**src/rtl/riscv.sv**
```systemverilog
// Base ISA definitions shared by the core.
//   XLEN   : integer register / datapath width
//   xlen_t : one XLEN-wide datapath word
package riscv;

  localparam int unsigned XLEN = 64;

  typedef logic [XLEN-1:0] xlen_t;

endpackage

```
**src/rtl/ariane_pkg.sv**
```systemverilog
// Core-wide types and widths used by the functional units.
//   csr_op_t  : CSR operation encoding (register and immediate forms)
//   fu_data_t : payload handed from issue to a functional unit
package ariane_pkg;

  localparam int unsigned XLEN           = riscv::XLEN;
  localparam int unsigned CSR_ADDR_WIDTH = 12;
  localparam int unsigned TRANS_ID_BITS  = 3;

  typedef enum logic [3:0] {
    CSR_READ,
    CSR_WRITE,
    CSR_SET,
    CSR_CLEAR,
    CSRRW,
    CSRRS,
    CSRRC,
    CSRRWI,
    CSRRSI,
    CSRRCI
  } csr_op_t;

  typedef struct packed {
    riscv::xlen_t              operand_a;
    riscv::xlen_t              operand_b;
    csr_op_t                   csr_op;
    logic [CSR_ADDR_WIDTH-1:0] csr_addr;
    logic [TRANS_ID_BITS-1:0]  trans_id;
  } fu_data_t;

endpackage

```
**src/rtl/csr_buffer.sv**
```systemverilog
// Single-entry holding buffer for CSR instructions between issue and commit.
// The CSR address is parked here until the commit stage retires the op, since
// CSR state may only change at commit. operand_a is returned unchanged as the
// writeback value.
//
// Ports:
//   clk_i        : clock, rising edge
//   rst_ni       : synchronous reset, active HIGH despite the name
//   flush_i      : drop any outstanding entry
//   fu_data_i    : issue payload
//   csr_ready_o  : buffer can take a CSR op this cycle
//   csr_valid_i  : issue presents a CSR op
//   csr_result_o : writeback value (fu_data_i.operand_a)
//   csr_commit_i : commit retires the buffered op
//   csr_addr_o   : address of the buffered op
module csr_buffer
  import ariane_pkg::*;
#(
  parameter int unsigned CSR_ADDR_WIDTH = ariane_pkg::CSR_ADDR_WIDTH,
  parameter int unsigned XLEN           = ariane_pkg::XLEN
) (
  input  logic                      clk_i,
  input  logic                      rst_ni,
  input  logic                      flush_i,
  input  fu_data_t                  fu_data_i,
  output logic                      csr_ready_o,
  input  logic                      csr_valid_i,
  output logic [XLEN-1:0]           csr_result_o,
  input  logic                      csr_commit_i,
  output logic [CSR_ADDR_WIDTH-1:0] csr_addr_o
);

  logic                      valid_q, valid_d;
  logic [CSR_ADDR_WIDTH-1:0] addr_q, addr_d;

  // Only operand_a and csr_addr are consumed here.
  logic unused_fu_fields;
  assign unused_fu_fields = ^{fu_data_i.operand_b, fu_data_i.csr_op, fu_data_i.trans_id};

  assign csr_result_o = fu_data_i.operand_a;
  assign csr_addr_o   = addr_q;
  // A commit frees the slot in the same cycle, allowing back-to-back CSR ops.
  assign csr_ready_o  = ~valid_q | csr_commit_i;

  // Priority: flush, accept, commit-clear. Address holds unless a new op loads.
  always_comb begin
    valid_d = valid_q;
    addr_d  = addr_q;
    if (flush_i) begin
      valid_d = 1'b0;
    end else if (csr_valid_i && csr_ready_o) begin
      valid_d = 1'b1;
      addr_d  = fu_data_i.csr_addr;
    end else if (csr_commit_i) begin
      valid_d = 1'b0;
    end
  end

  always_ff @(posedge clk_i) begin
    if (rst_ni) begin
      valid_q <= 1'b0;
      addr_q  <= '0;
    end else begin
      valid_q <= valid_d;
      addr_q  <= addr_d;
    end
  end

endmodule

```
**config.mk**
```make
export PLATFORM = asap7
export DESIGN_NAME = csr_buffer
export DESIGN_NICKNAME = d
export VERILOG_FILES = /design/src/rtl/riscv.sv /design/src/rtl/ariane_pkg.sv /design/src/rtl/csr_buffer.sv
export SDC_FILE = /design/constraint.sdc
export NUM_CORES = 1
export LEC_CHECK = 0
export ABC_AREA = 1
export BUFFER_PORTS_ARGS = -buffer_cell BUFx4_ASAP7_75t_R
export CORE_ASPECT_RATIO = 1.25
export CORE_MARGIN = 0.5
export CORE_UTILIZATION = 28
export CORNER = WC
export CTS_CLUSTER_SIZE = 28
export DETAILED_ROUTE_END_ITERATION = 16
export PLACE_DENSITY = 0.82
export SLEW_MARGIN = 20
export SYNTH_ARGS = -nofsm -noshare
export SYNTH_HDL_FRONTEND = slang
export SYNTH_SLANG_ARGS = --single-unit
```
**constraint.sdc**
```tcl
# times in ps, capacitances in fF
create_clock -name clk_i -period 340 [get_ports clk_i]
set_clock_uncertainty 15 [all_clocks]
set_input_delay 68 -clock clk_i [delete_from_list [all_inputs] [get_ports clk_i]]
set_output_delay 68 -clock clk_i [all_outputs]
set_load 1 [all_outputs]
```
; Word level (Yosys, flattened, before mapping)
; Index checks and enable logic that the tools add are counted.
[word_totals]
regBits = 13
input_bits = 152
output_inout_bits = 77
word_cells = 11
[classes]
muxes = 2
bitwise = 3
n_reduce_logical = 4
[op_table]
columns = cell, n
row1 = two-way mux 1 bit, 2
row2 = inverter 1 bit, 2
row3 = AND reduction 2 bit, 1
row4 = nonzero test 2 bit, 1
row5 = OR reduction 2 bit, 1
row6 = logical AND 1 bit, 1
row7 = bitwise OR 1 bit, 1

; Depth between registers and ports, before layout
[depth]
depth_word = 4
mapped_depth = 5
ltp_nobuf = 4

; Least setup slack after synthesis
; Ideal clock, no wire load.
[synth_timing]
kind = register -> output
start = register valid_q
end = output csr_ready_o
arrival_ps = 179.5
required_time_ps = 257.0
slack_ps = 77.5
path_stages_with_launch = 4
n_path_buf = 1
cell_sequence = DFFHQNx1 NOR2x2 INVx4 BUFx12f
[synth_via]
elab_chain_len = 2
[synth_rtl]
columns = item, line_no
row1 = from (decl), csr_buffer.sv:33  ; logic valid_q, valid_d;
row2 = from (signal assigned), csr_buffer.sv:64  ; valid_q <= valid_d;
row3 = inverter 1 bit, csr_buffer.sv:43  ; assign csr_ready_o = ~valid_q | csr_commit_i;
row4 = bitwise OR 1 bit, csr_buffer.sv:43
row5 = to (decl), csr_buffer.sv:26  ; output logic csr_ready_o,
; No other way between the ends.

; Worst setup path after layout
; Same ends and word-level chain as after synthesis.

==> flow_summary_export.csv <==
group,metric,value,unit
critical_path,worstPathArrival,235,ps
critical_path,cpPeakStageDelay,92,ps
power_and_ir_drop,finalPower,0.0762,mW
grt,grtUsageTotal,4.11,%
cells_and_area,postLayoutCellArea,15.1,µm²
route,vias_per_cell,5.15,
route,drc,0,
cells_and_area,final_common_cell,"BUFx4",
floorplan,pin_count,229,
sta,worst_pin_slew,126,ps
yosys,ys_ff_latch,13,
critical_path,path_class,"flop to output pin",
clocking,cts_resized,0,
yosys,yosysWarnings,1,
clocking,cts_tree,"built",
yosys,avgSynthCellArea,0.110,µm²
critical_path,crit_family,"flip-flops",
floorplan,die_w,7.64,µm
critical_path,r2r-start,"valid_q",
yosys,syn_area,15.4,µm²
place,dpl.hpwl,178,µm
floorplan,start_util,28.9,%
floorplan,die_y,9.29,µm
floorplan,dieArea,71.0,µm²
yosys,synthesis.nets,292,
hold_path,hold_depth,2,
clocking,cts.sinks,13,
critical_path,crit_required,257,ps
floorplan,placementRows,30,
sta,finalHoldViolations,0,
cells_and_area,post-route-util,28.4,%
hold_path,hold_path.startpoint,"rst_ni",
yosys,syn_inst,140,
power_and_ir_drop,p_leak,176,nW
sta,setup_tns,0,ps
sta,fin_crit,318,ps
cells_and_area,drive_above_1_share,39.0,%
sta,fmax,3.15,GHz
clocking,postCtsSetupBuffers,0,
grt,gr-total-overflow,0,
cells_and_area,area_growth,-1.80,%
critical_path,path_max_fanout,2,
place,gp_congestion,0.481,
route,vias,849,
yosys,synthDistinctLibCells,14,
route,drtIter0Drc,2,
route,finalWirelength,228,µm
clocking,cts_root_buf,"BUFx2",
place,place_ws,58.9,ps
cells_and_area,fill_cells,269,
cells_and_area,nNetsFinal,258,
place,io_buffers,29,
cells_and_area,final_cells,165,
clocking,clockBufferDepth,2,
critical_path,startpoint,"valid_q",
grt,grt_pass1_wl,348,µm
cells_and_area,n_antenna_cell,0,
sta,setup-violations-final,0,
place,dp_cells,161,
critical_path,cp.depth,3,
route,dr.pass1.iters,2,
route,wl_per_cell,1.38,µm
critical_path,crit_chain,"NOR2x2 -> INVx4 -> BUFx4",
job,drv_cap,0,
floorplan,coreArea,53.4,µm²
place,place_area,14.8,µm²
sta,drv_slew,0,
yosys,seq_area_frac_synth,24.6,%
clocking,clock_latency,61,ps
clocking,cts_inserted_buffers,3,
cells_and_area,final_cell_mix,"29 x BUFx4, 13 x INVx1, 13 x OAI21x1, 13 x DFFHQNx1",
power_and_ir_drop,powerDensity,5040,nW/µm²
grt,grt_max_degree,14,
sta,rsz0062_at_grt,"false",
run_status,status,"complete, no violations",
clocking,htreeDepth,1,
clocking,path_clk_slew,38,ps
sta,fin_crit_sh,93.4,%
critical_path,cp_slowest_cell,"DFFHQNx1",
hold_path,hold_path.class,"input pin to flop",
grt,grt_pass1_vias,796,
route,ant_nets,0,
critical_path,reg2reg_depth,5,
sta,timing.hold.ws,31.1,ps
clocking,hold_buffers,0,
sta,slew_headroom,60.5,%
critical_path,end_kind,"output pin",
power_and_ir_drop,max-vdd-ir-drop,0.862,mV
critical_path,worst_setup_path_start_kind,"flop",
critical_path,path_buf_inv,2,
sta,setup_slack,22.3,ps
==> cells in the mapped netlist <==
| cell | n | share of area (%) |
|---|---|---|
| OAI21x1 | 13 | 9.8 |
| BUFx12f | 1 | 1.7 |
| NOR2x2 | 2 | 1.9 |
| AOI21x1 | 12 | 9.1 |
| INVx4 | 1 | 0.57 |
| BUFx2 | 66 | 31 |
| NAND3x1 | 12 | 12 |
| BUFx4f | 1 | 0.76 |
| BUFx6f | 2 | 1.9 |
| NAND2x2 | 1 | 0.95 |
| INVx2 | 2 | 0.76 |
| INVx1 | 13 | 3.7 |
| DFFHQNx1 | 13 | 25 |
| NOR2x1 | 1 | 0.57 |
==> registers in the layout, summed over array words and instances (netlist names) <==
signal      count
csr_addr_o     12
valid_q         1
==> power by group <==
part	switching, mW	internal (mW)
Combinational	0.00898	0.00848
Sequential	0.000466	0.0376
Clock	0.0112	0.00928
==> layer usage <==
layer  share of wire, %  GRT usage [%]  up-vias  routed length (µm)
M3                   44           7.60       54                 100
M4                   14           3.07      125                  33
M7                    0              0        -                   0
M6                 0.44          0.397        0                   1
M5                   11           2.24        8                  24
M2                   30           7.24      362                  68
M1                    -              -      300                   -
==> worst paths after layout <==
kind	slack [ps]	endpoint
setup / recovery	22	csr_ready_o
hold / removal	31	csr_addr_o[8]
setup reg to reg	70	csr_addr_o[0]
hold reg to reg	77	csr_addr_o[10]
==> cell type report <==
class	instances	area, µm²	area share (%)
clock buffers	4	0.292	1.93
inverters	16	0.773	5.11
flip-flops and latches	13	3.79	25.0
multi-input cells	41	5.37	35.5
repair buffers	31	3.16	20.9
well taps	60	1.75	11.6
==> cell families after synthesis <==
| group | share of synthesized area (%) |
|---|---|
| buffers and inverters | 40.6 |
| AO/OA/AOI/OAI | 18.9 |
| AND/OR/NAND/NOR | 15.9 |
| flip-flops | 24.6 |
Power figures use the tool's default switching activity.
